--- src/rtl/sar_dll_ctrl.sv ---
// Successive-approximation delay-code controller for the FMDLL delay line:
// binary search on COMP, optional saturating +/-1 tracking with loss-of-lock re-search.
module sar_dll_ctrl #(
    parameter int WIDTH  = 10,
    parameter int SETTLE = 0,
    parameter int RELOCK = 8
) (
    input  logic             clk4,
    input  logic             rst,
    input  logic             start,
    input  logic             track_en,
    input  logic             COMP,
    output logic [WIDTH-1:0] Q,
    output logic [WIDTH-1:0] Q_next,
    output logic             busy,
    output logic             done,
    output logic             locked
);

    localparam int IDX_W = $clog2(WIDTH);
    // A zero-width settle counter is illegal, so SETTLE = 0 keeps one bit that is never nonzero.
    localparam int SC_W  = (SETTLE > 0) ? $clog2(SETTLE + 1) : 1;
    localparam int RUN_W = $clog2(RELOCK + 1);

    localparam logic [WIDTH-1:0] MIDSCALE = {1'b1, {(WIDTH-1){1'b0}}};
    localparam logic [WIDTH-1:0] Q_MAX    = {WIDTH{1'b1}};
    localparam logic [WIDTH-1:0] Q_MIN    = {WIDTH{1'b0}};
    localparam logic [IDX_W-1:0] IDX_TOP  = IDX_W'(WIDTH - 1);
    localparam logic [SC_W-1:0]  SC_LOAD  = SC_W'(SETTLE);
    localparam logic [RUN_W-1:0] RUN_LIM  = RUN_W'(RELOCK);

    typedef enum logic [1:0] {
        IDLE   = 2'd0,
        SEARCH = 2'd1,
        TRACK  = 2'd2
    } state_t;

    state_t           state, state_n;
    logic [WIDTH-1:0] q_n;
    logic [IDX_W-1:0] idx, idx_n, idx_dec;
    logic [SC_W-1:0]  sc, sc_n;
    logic [RUN_W-1:0] run, run_n, run_inc;
    logic             dir, dir_n;
    logic             done_n, locked_n;
    logic             decide;

    assign decide  = (sc == '0);
    assign idx_dec = idx - IDX_W'(1);
    assign run_inc = ((run == '0) || (COMP != dir)) ? RUN_W'(1) : run + RUN_W'(1);

    // NOTE: every variable written here gets a default first, so no path can infer a latch.
    always_comb begin
        state_n  = state;
        q_n      = Q;
        idx_n    = idx;
        sc_n     = sc;
        run_n    = run;
        dir_n    = dir;
        done_n   = 1'b0;
        locked_n = locked;

        case (state)
            SEARCH: begin
                if (!decide) begin
                    sc_n = sc - SC_W'(1);
                end else begin
                    sc_n = SC_LOAD;
                    if (!COMP) begin
                        q_n[idx] = 1'b0;
                    end
                    if (idx != '0) begin
                        q_n[idx_dec] = 1'b1;
                        idx_n        = idx_dec;
                    end else begin
                        done_n   = 1'b1;
                        locked_n = 1'b1;
                        if (track_en) begin
                            state_n = TRACK;
                            run_n   = '0;
                        end else begin
                            state_n = IDLE;
                        end
                    end
                end
            end

            TRACK: begin
                if (!track_en) begin
                    state_n = IDLE;
                end else if (!decide) begin
                    sc_n = sc - SC_W'(1);
                end else begin
                    sc_n  = SC_LOAD;
                    dir_n = COMP;
                    if (run_inc == RUN_LIM) begin
                        // Too many same-direction steps: the loop has slipped, search again.
                        locked_n = 1'b0;
                        state_n  = SEARCH;
                        q_n      = MIDSCALE;
                        idx_n    = IDX_TOP;
                        run_n    = '0;
                    end else begin
                        run_n = run_inc;
                        if (COMP) begin
                            q_n = (Q == Q_MAX) ? Q : Q + WIDTH'(1);
                        end else begin
                            q_n = (Q == Q_MIN) ? Q : Q - WIDTH'(1);
                        end
                    end
                end
            end

            default: ;
        endcase

        // start overrides whatever the current state decided, including a final decision.
        if (start) begin
            state_n  = SEARCH;
            q_n      = MIDSCALE;
            idx_n    = IDX_TOP;
            sc_n     = SC_LOAD;
            run_n    = '0;
            done_n   = 1'b0;
            locked_n = 1'b0;
        end
    end

    // NOTE: state registers use non-blocking assignments so all of them update together on the edge.
    always_ff @(posedge clk4) begin
        if (rst) begin
            state  <= IDLE;
            Q      <= MIDSCALE;
            idx    <= IDX_TOP;
            sc     <= SC_LOAD;
            run    <= '0;
            dir    <= 1'b0;
            done   <= 1'b0;
            locked <= 1'b0;
        end else begin
            state  <= state_n;
            Q      <= q_n;
            idx    <= idx_n;
            sc     <= sc_n;
            run    <= run_n;
            dir    <= dir_n;
            done   <= done_n;
            locked <= locked_n;
        end
    end

    assign Q_next = q_n;
    assign busy   = (state == SEARCH);

endmodule
--- config.mk ---
export PLATFORM = asap7
export DESIGN_NAME = sar_dll_ctrl
export DESIGN_NICKNAME = d
export VERILOG_FILES = /design/src/rtl/sar_dll_ctrl.sv
export SDC_FILE = /design/constraint.sdc
export NUM_CORES = 1
export LEC_CHECK = 0
export BUFFER_PORTS_ARGS = -buffer_cell BUFx2_ASAP7_75t_R
export CAP_MARGIN = 10
export CORE_UTILIZATION = 53
export CORNER = TC
export CTS_BUF_LIST = BUFx8_ASAP7_75t_R
export DETAILED_ROUTE_END_ITERATION = 6
export PLACE_DENSITY = 0.84
export SETUP_SLACK_MARGIN = 5.0
export SYNTH_ARGS = -nofsm -noshare
export SYNTH_HDL_FRONTEND = slang
export SYNTH_SLANG_ARGS = --single-unit
export TNS_END_PERCENT = 20
--- constraint.sdc ---
# times in ps, capacitances in fF
create_clock -name clk4 -period 810 [get_ports clk4]
set_input_delay 121.5 -clock clk4 [delete_from_list [all_inputs] [get_ports clk4]]
set_output_delay 121.5 -clock clk4 [all_outputs]
set_load 2 [all_outputs]
==> results.yml, run 1 <==
clock_network:
  insertion_delay_ps: 46
  h-tree-depth: 1
  cts_sinks: 23
  path_clk_slew_ps: 18
  postCtsHoldBufs: 0
  clockRootBuffer: "BUFx8"
  cts_resized: 0
  cts_setup_buffers: 0
  cts_tree: "done"
  cts_buffer_depth: 2
  numCtsBuffers: 3
yosys:
  ys.warnings.count: 1
  ys_seq_elements: 23
  synth_commonest_cells: "INVx1 (26), AO21x1 (25), OA21x2 (24)"
  synth_flop_cell: "DFFHQNx1"
  ys_top_cells_by_area: "DFFHQNx1 (21%), OA21x2 (7.6%), AO21x1 (6.8%), OR3x1 (4.3%), AND3x1 (3.8%)"
  syn_area_sq_um: 32.3
  postSynth.asyncResetShare_pct: 0
  ys_types: 37
  ys_seq_area_share_pct: 20.8
  synth_top_area_share_pct: 20.8
  synth.most_common_cell: "INVx1"
  synth_area_leader_cell: "DFFHQNx1"
  syn_nets: 283
  syn_inst: 278
  syn_area_per_cell_sq_um: 0.116
cells_and_area:
  syn2layout_area_growth_pct: 5.05
  instances_no_fill: 338
  fillers: 339
  layout-drive-gt1-share_pct: 31.9
  nets: 288
  multi_input_area_sq_um: 21.9
  regArea_sq_um: 6.71
  antenna_cells: 0
  fin_util_pct: 57.7
detailed_routing:
  wl_m4_um: 83
  wl_m2_um: 239
  drtIter0Drc: 148
  wl_per_cell_um: 2.06
  post-route-drc-count: 0
  totalWireLength_um: 696
  viasPerCell: 8.02
  m3WireLength_um: 349
  dr.pass1.iters: 3
  top_layer: "M5"
  antenna_left: 0
  via_count: 2710
placement:
  placed_cells: 334
  dpl.hpwl_um: 517
  gp_congestion: 0.571
  port_buffers: 27
  dp_slack_ps: 302
setup_path:
  critPathCaptureType: "output pin"
  worstSetupStartpoint: "state[0]"
  rr_endpoint: "Q[8]"
  r2r_start: "state[0]"
  crit_chain: "INVx1 -> OR3x1 -> OA211x2 -> AO21x1 -> AO32x1 -> BUFx2"
  path_delay_family: "compound AO/OA/AOI/OAI gates"
  worst-path-max-fanout: 12
  worst_r2r_path_depth: 5
  regToRegSetupSlack_ps: 483
  path_depth: 6
  critPathBufInv: 2
  endpoint: "Q_next[8]"
  cp.arrival_ps: 393
  critPathKind: "flop to output pin"
  start_kind: "flop"
  slowest_delay_ps: 76
  cp_data_required_time_ps: 689
  cpMaxStageDelayCell: "DFFHQNx1"
timing:
  max_freq_ghz: 1.94
  min_period_ps: 514
  tightestPinTransition_ps: 108
  finalMaxSlewViolations: 0
  slew_headroom_pct: 66.2
  skew_ps: 2.12
  fin_crit_sh_pct: 63.5
  finalHoldViolCount: 0
  finalSetupViolCount: 0
  setup_slack_ps: 296
  rsz0062_at_grt: "false"
  timing.setup.tns_ps: 0
floorplan:
  die_area_sq_um: 96.2
  fp.dieH_um: 9.81
  io_pins: 28
  start_util_pct: 55.0
  core_sq_um: 58.8
  rows: 28
  die_w_um: 9.81
grt:
  track_usage_pct: 8.66
  grt.overflow.total: 0
  grt_pass1_wl_mm: 1.10
  grt_max_degree: 15
  grt_pass1_vias: 2407
flow_run:
  maxCapViolCount: 0
power:
  ir_worst_vdd_mv: 0.745
  leakagePower_nw: 33.1
  power_density_nw_per_um2: 2060
hold_path:
  hp-class: "flop to flop"
run_status:
  status: "finished clean"
placed cells by master, fill, tap and decap left out:
cell type   n
NOR3x1      4
BUFx8       3
AND4x1     11
OR5x1       4
XNOR2x2     6
XOR2x2      1
AOI21x1    10
OR3x1      16
AND2x2      8
XNOR2x1     1
AO32x1      6
OAI21x1     9
AO31x2      2
AO211x2     1
NOR2x1     14
BUFx2      27
OA31x2      1
INVx1      27
NAND2x1     7
AOI221x1    2
OA21x2     24
INVx2       1
OA22x2      1
OA211x2     7
DFFHQNx1   23
OR2x2       6
OR4x1      10
AO221x1     4
AOI211x1    2
AND5x2      1
AND3x1     14
AND2x4      1
AO21x1     25
AO22x1      1
OAI22x1     2
cell families after synthesis:
group,count (synthesis),synth area share [%]
compound gates,97,34.7
xor+xnor,8,4.02
buf+inv,54,11.6
flops,23,20.8
simple gates,96,29.0
area by class of cell:
cell class / count / share of cell area (%)
clock buffers: 3 / 1.55
clock inverters: 1 / 0.129
inverters: 27 / 3.52
multi-input cells: 201 / 64.4
flip-flops and latches: 23 / 19.8
well taps: 56 / 4.81
repair buffers: 27 / 5.80
power breakdown:
part	leakage [nW]	internal (mW)	switching [mW]
clock	0.742	0.0129	0.0112
sequential	5.03	0.0340	0.00101
combinational	27.3	0.00432	0.00639
total	33.1	0.0512	0.0186
worst min path at each step:
stage / start / end / slack [ps] / depth (start not counted)
CTS: run[3] / run[3] / 60 / 1
floorplan: run[3] / run[3] / 56 / 1
global route: run[3] / run[3] / 62 / 1
finish: run[3] / run[3] / 60 / 1
global placement: run[3] / run[3] / 59 / 1
detailed placement: run[3] / run[3] / 59 / 1
registers in the layout, indices dropped and copies added, names as in the netlist:
signal  flops
Q          10
idx         4
dir         1
locked      1
run         4
done        1
state       2
per-layer routing:
metal,vias up,GRT usage [%]
M1,1015,-
M2,1415,19.4
M3,244,18.0
M4,36,1.68
M5,0,2.62
M6,0,0
M7,-,0
worst register-to-register path, delay by kind of cell, from the launching register on:
kind,cells,stage delay (ps)
AOI/OAI and AO/OA,3,119
DFF,1,76
buffers and inverters,1,53
and+or+nand+nor,1,76
metrics by stage:
step | cell area, sq um | power, mW | hold WS (ps)
6_report | 33.9 | 0.0699 | 60.0
5_1_grt | 33.9 | 0.0714 | 62.3
4_1_cts | 33.9 | 0.0699 | 60.2
3_5_place_dp | 33.4 | 0.0468 | 59.4
3_3_place_gp | 33.4 | 0.0467 | 58.9
2_1_floorplan | 32.3 | 0.0453 | 55.7
Power figures use the tool's default switching activity.
==> run 2: changes to the inputs <==
--- a/config.mk
+++ b/config.mk
@@ -11,7 +11,7 @@
 export CORNER = TC
 export CTS_BUF_LIST = BUFx8_ASAP7_75t_R
 export DETAILED_ROUTE_END_ITERATION = 6
-export PLACE_DENSITY = 0.84
+export PLACE_DENSITY = 0.87
 export SETUP_SLACK_MARGIN = 5.0
 export SYNTH_ARGS = -nofsm -noshare
 export SYNTH_HDL_FRONTEND = slang
==> constraint.sdc (replaced) <==
# times in ps, capacitances in fF
create_clock -name clk4 -period 430 [get_ports clk4]
set_input_delay 64.5 -clock clk4 [delete_from_list [all_inputs] [get_ports clk4]]
set_output_delay 64.5 -clock clk4 [all_outputs]
set_load 2 [all_outputs]
==> results.yml, run 2 (synthesized netlist as in run 1, its figures left out) <==
run_status:
  status: "finished clean"
floorplan:
  die_w_um: 9.81
  io_pins: 28
  core_sq_um: 58.8
  start_util_pct: 55.0
  rows: 28
  die_area_sq_um: 96.2
  fp.dieH_um: 9.81
cells_and_area:
  largest_register_ff_count: 10
  antenna_cells: 0
  syn2layout_area_growth_pct: 7.31
  reg_top3: "Q x10, idx x4, run x4"
  final_area_sq_um: 34.7
  layout-drive-gt1-share_pct: 35.3
  regMostFlops: "Q"
  final_cell_mix: "BUFx2 (27), INVx1 (26), AO21x1 (25)"
  nets: 295
  final_common_cell: "BUFx2"
clock_network:
  cts_sinks: 23
  cts_tree: "done"
  numCtsBuffers: 3
  path_clk_slew_ps: 17
  clockRootBuffer: "BUFx8"
  cts_setup_buffers: 0
  h-tree-depth: 1
  insertion_delay_ps: 47
  cts_buffer_depth: 2
placement:
  port_buffers: 27
  dpl.hpwl_um: 533
  gp_congestion: 0.585
  dpl-instance-area_sq_um: 34.0
timing:
  skew_ps: 2.99
  timing.setup.tns_ps: 0
  fin_crit_sh_pct: 97.2
  max_freq_ghz: 2.39
  tightestPinTransition_ps: 104
  finalMaxSlewViolations: 0
  min_period_ps: 418
  finalHoldViolCount: 0
  rsz0062_at_grt: "false"
  fin_hold_ws_ps: 34.4
  slew_headroom_pct: 67.5
  finalSetupViolCount: 0
setup_path:
  worst-path-max-fanout: 12
  critPathCaptureType: "output pin"
  cp_data_required_time_ps: 366
  critPathKind: "flop to output pin"
  cp.arrival_ps: 354
  start_kind: "flop"
detailed_routing:
  drtIter0Drc: 68
  wl_m2_um: 249
  wl_per_cell_um: 2.05
  wl_m4_um: 68
  dr.pass1.iters: 3
  top_layer: "M5"
  viasPerCell: 7.84
  totalWireLength_um: 706
  antenna_left: 0
  m3WireLength_um: 371
  via_count: 2706
  post-route-drc-count: 0
grt:
  grt_pass1_vias: 2411
  grt_pass1_wl_mm: 1.14
  grt.overflow.total: 0
  track_usage_pct: 8.94
  grt_max_degree: 14
power:
  leakagePower_nw: 34.7
  ir_worst_vdd_mv: 1.52
  p_clk_share_pct: 34.5
  p_int_mw: 0.0969
  pwr-share-comb_pct: 15.6
  power_density_nw_per_um2: 3810
  seq_power_share_pct: 50.0
  netSwitchingFraction_pct: 26.6
  p_sw_mw: 0.0351
flow_run:
  maxCapViolCount: 0
hold_path:
  hp-class: "input port to flop"
run 2: power groups by stage:
stage	registers [mW]	logic, mW	clock network [mW]
3_3_place_gp	0.0682	0.0200	0
3_5_place_dp	0.0682	0.0200	0
4_1_cts	0.0660	0.0202	0.0459
5_1_grt	0.0659	0.0213	0.0475
2_1_floorplan	0.0665	0.0187	0
6_report	0.0660	0.0205	0.0455
run 2: stage by stage:
step / worst slack, ps / util [%] / instances / power [mW]
2_1_floorplan: 117 / - / 278 / 0.0853
3_3_place_gp: 60.4 / 57.8 / 341 / 0.0881
3_5_place_dp: 59.1 / 57.8 / 341 / 0.0882
4_1_cts: 7.43 / 58.8 / 345 / 0.132
5_1_grt: 5.33 / 59.0 / 345 / 0.135
6_report: 12.0 / 59.0 / 345 / 0.132
run 2: routing by layer:
layer / up-vias / track usage, %
M7: - / 0
M3: 197 / 19.3
M2: 1456 / 20.2
M4: 25 / 1.47
M1: 1028 / -
M5: 0 / 1.88
M6: 0 / 0
run 2: path summary, 6_finish.rpt:
check         endpoint  slack, ps  cells after the start     start
max reg2reg     idx[3]        128                      6  state[0]
min reg2reg     run[3]         58                      1    run[3]
min           state[0]         34                      2       rst
max          Q_next[8]         12                      6  state[0]
run 2: worst max-delay path, stage by stage (launching register included):
cell and delay (ps):
DFFHQNx1 75, INVx1 56, OR3x1 55, OA211x2 42, AO21x1 24, AO32x1 31
BUFx2 23
run 2: area by class of cell:
class / count / area (sq um)
clock buffers: 3 / 0.525
clock inverters: 1 / 0.0583
fillers: 326 / 24.1
inverters: 27 / 1.20
multi-input cells: 201 / 22.0
flip-flops and latches: 23 / 6.72
well taps: 56 / 1.63
repair buffers: 34 / 2.58
run 2: timing repair:
item,4_1_cts,5_1_grt
endpoints found under the setup margin,0,5
resized for setup,0,4
hold buffers,0,0
==> run 3: changes to the inputs <==
--- a/config.mk
+++ b/config.mk
@@ -11,6 +11,7 @@
 export CORNER = TC
 export CTS_BUF_LIST = BUFx8_ASAP7_75t_R
 export DETAILED_ROUTE_END_ITERATION = 6
+export HOLD_SLACK_MARGIN = 3.0
 export PLACE_DENSITY = 0.87
 export SETUP_SLACK_MARGIN = 5.0
 export SYNTH_ARGS = -nofsm -noshare
==> constraint.sdc (replaced) <==
# times in ps, capacitances in fF
create_clock -name clk4 -period 340 [get_ports clk4]
set_input_delay 51 -clock clk4 [delete_from_list [all_inputs] [get_ports clk4]]
set_output_delay 51 -clock clk4 [all_outputs]
set_load 2 [all_outputs]
==> results.yml, run 3 (synthesized netlist as in run 1, its figures left out) <==
clock_network:
  numCtsBuffers: 3
  cts_sinks: 23
  cts_tree: "done"
  insertion_delay_ps: 47
  cts_buffer_depth: 2
  clockRootBuffer: "BUFx8"
  h-tree-depth: 1
  path_clk_slew_ps: 18
  postCtsHoldBufs: 0
placement:
  port_buffers: 27
  dpl.hpwl_um: 572
  dp_slack_ps: 1.85
  gp_congestion: 0.591
  dpl-instance-area_sq_um: 35.6
cells_and_area:
  regMostFlops: "Q"
  final_common_cell: "BUFx3"
  largest_register_ff_count: 10
  fin_util_pct: 63.6
  syn2layout_area_growth_pct: 15.7
  reg_top3: "Q x10, idx x4, run x4"
  final_cell_mix: "BUFx3 (37), INVx1 (26), AO21x1 (25)"
  antenna_cells: 0
  layout-drive-gt1-share_pct: 41.0
  final_area_sq_um: 37.4
  nets: 321
timing:
  slew_headroom_pct: 73.9
  timing.setup.tns_ps: -276
  rsz0062_at_grt: "true"
  skew_ps: 2.80
  min_period_ps: 374
  fin_crit_sh_pct: 110
  tightestPinTransition_ps: 83.7
  finalMaxSlewViolations: 0
  finalSetupViolCount: 10
  setup_slack_ps: -33.7
  finalHoldViolCount: 0
  max_freq_ghz: 2.68
run_status:
  violations: "setup timing"
  status: "finished with violations"
grt:
  grt_pass1_wl_mm: 1.23
  track_usage_pct: 9.69
  grt_pass1_vias: 2635
  grt_max_degree: 14
  grt.overflow.total: 0
setup_path:
  path_common_cell: "BUFx3"
  critPathKind: "flop to output pin"
  cp.arrival_ps: 323
  crit_chain: "BUFx3 -> AND4x2 -> BUFx6f -> AND3x1 -> OAI21x1 -> OA211x2 -> OA21x2 -> BUFx3"
  cpMaxStageDelayCell: "DFFHQNx1"
  cp_data_required_time_ps: 289
  slowest_delay_ps: 64
  worst-path-max-fanout: 6
  start_kind: "flop"
  critPathCaptureType: "output pin"
detailed_routing:
  wl_per_cell_um: 2.08
  antenna_left: 0
  dr.pass1.iters: 4
  totalWireLength_um: 772
  drtIter0Drc: 87
  via_count: 2873
  viasPerCell: 7.74
  post-route-drc-count: 0
floorplan:
  rows: 28
  core_sq_um: 58.8
  start_util_pct: 55.0
  die_w_um: 9.81
  fp.dieH_um: 9.81
  die_area_sq_um: 96.2
  io_pins: 28
power:
  leakagePower_nw: 40.3
  ir_worst_vdd_mv: 2.06
  power_density_nw_per_um2: 4550
hold_path:
  hp-class: "input port to flop"
flow_run:
  maxCapViolCount: 0
[run 3: final timing paths]
path | start | end | slack (ps) | depth (start not counted)
max | Q[0] | Q_next[6] | -34 | 8
min | rst | state[0] | 23 | 2
max reg2reg | idx[3] | idx[3] | 64 | 6
min reg2reg | run[3] | run[3] | 59 | 1
[run 3: metrics by stage]
step	total power, mW	std cells	hold WS, ps
3_3_place_gp	0.114	360	57.9
6_report	0.170	371	23.4
3_5_place_dp	0.114	360	58.1
2_1_floorplan	0.108	278	45.7
5_1_grt	0.174	371	23.9
4_1_cts	0.170	371	23.5
[run 3: final cells by class]
class                      count  area [sq um]
clock buffer                   3         0.525
clock inverter                 1        0.0583
fill                         303          21.4
inverter                      27          1.20
multi-input combinational    202          22.3
sequential                    23          6.72
tap                           56          1.63
timing repair buffer          59          4.99
[run 3: worst max-delay path: cells and delay by family, from the launching register on]
family                 cells  cell delay (ps)
and+or+nand+nor            2               70
buffers and inverters      3               71
DFF                        1               64
AOI/OAI and AO/OA          3               70
[run 3: repair_timing]
item                                    CTS  global route
hold endpoints to repair                  0             0
endpoints found under the setup margin   10            10
gates cloned                              1             0
pin swaps                                 6             6
setup buffers                             6             0
gates resized for setup                   8             8
[run 3: where the power goes]
part	internal, mW	total [mW]	leakage [nW]	switching, mW
Clock	0.0309	0.0576	0.767	0.0267
Combinational	0.0128	0.0300	34.4	0.0172
Sequential	0.0810	0.0823	5.09	0.00128
[run 3: per-layer routing]
layer	wire length (um)	vias up	track usage [%]
M3	405	239	21.4
M1	-	1083	-
M4	94	30	1.30
M2	255	1521	21.4
M5	17	0	2.18
M6	0	0	0
M7	0	-	0
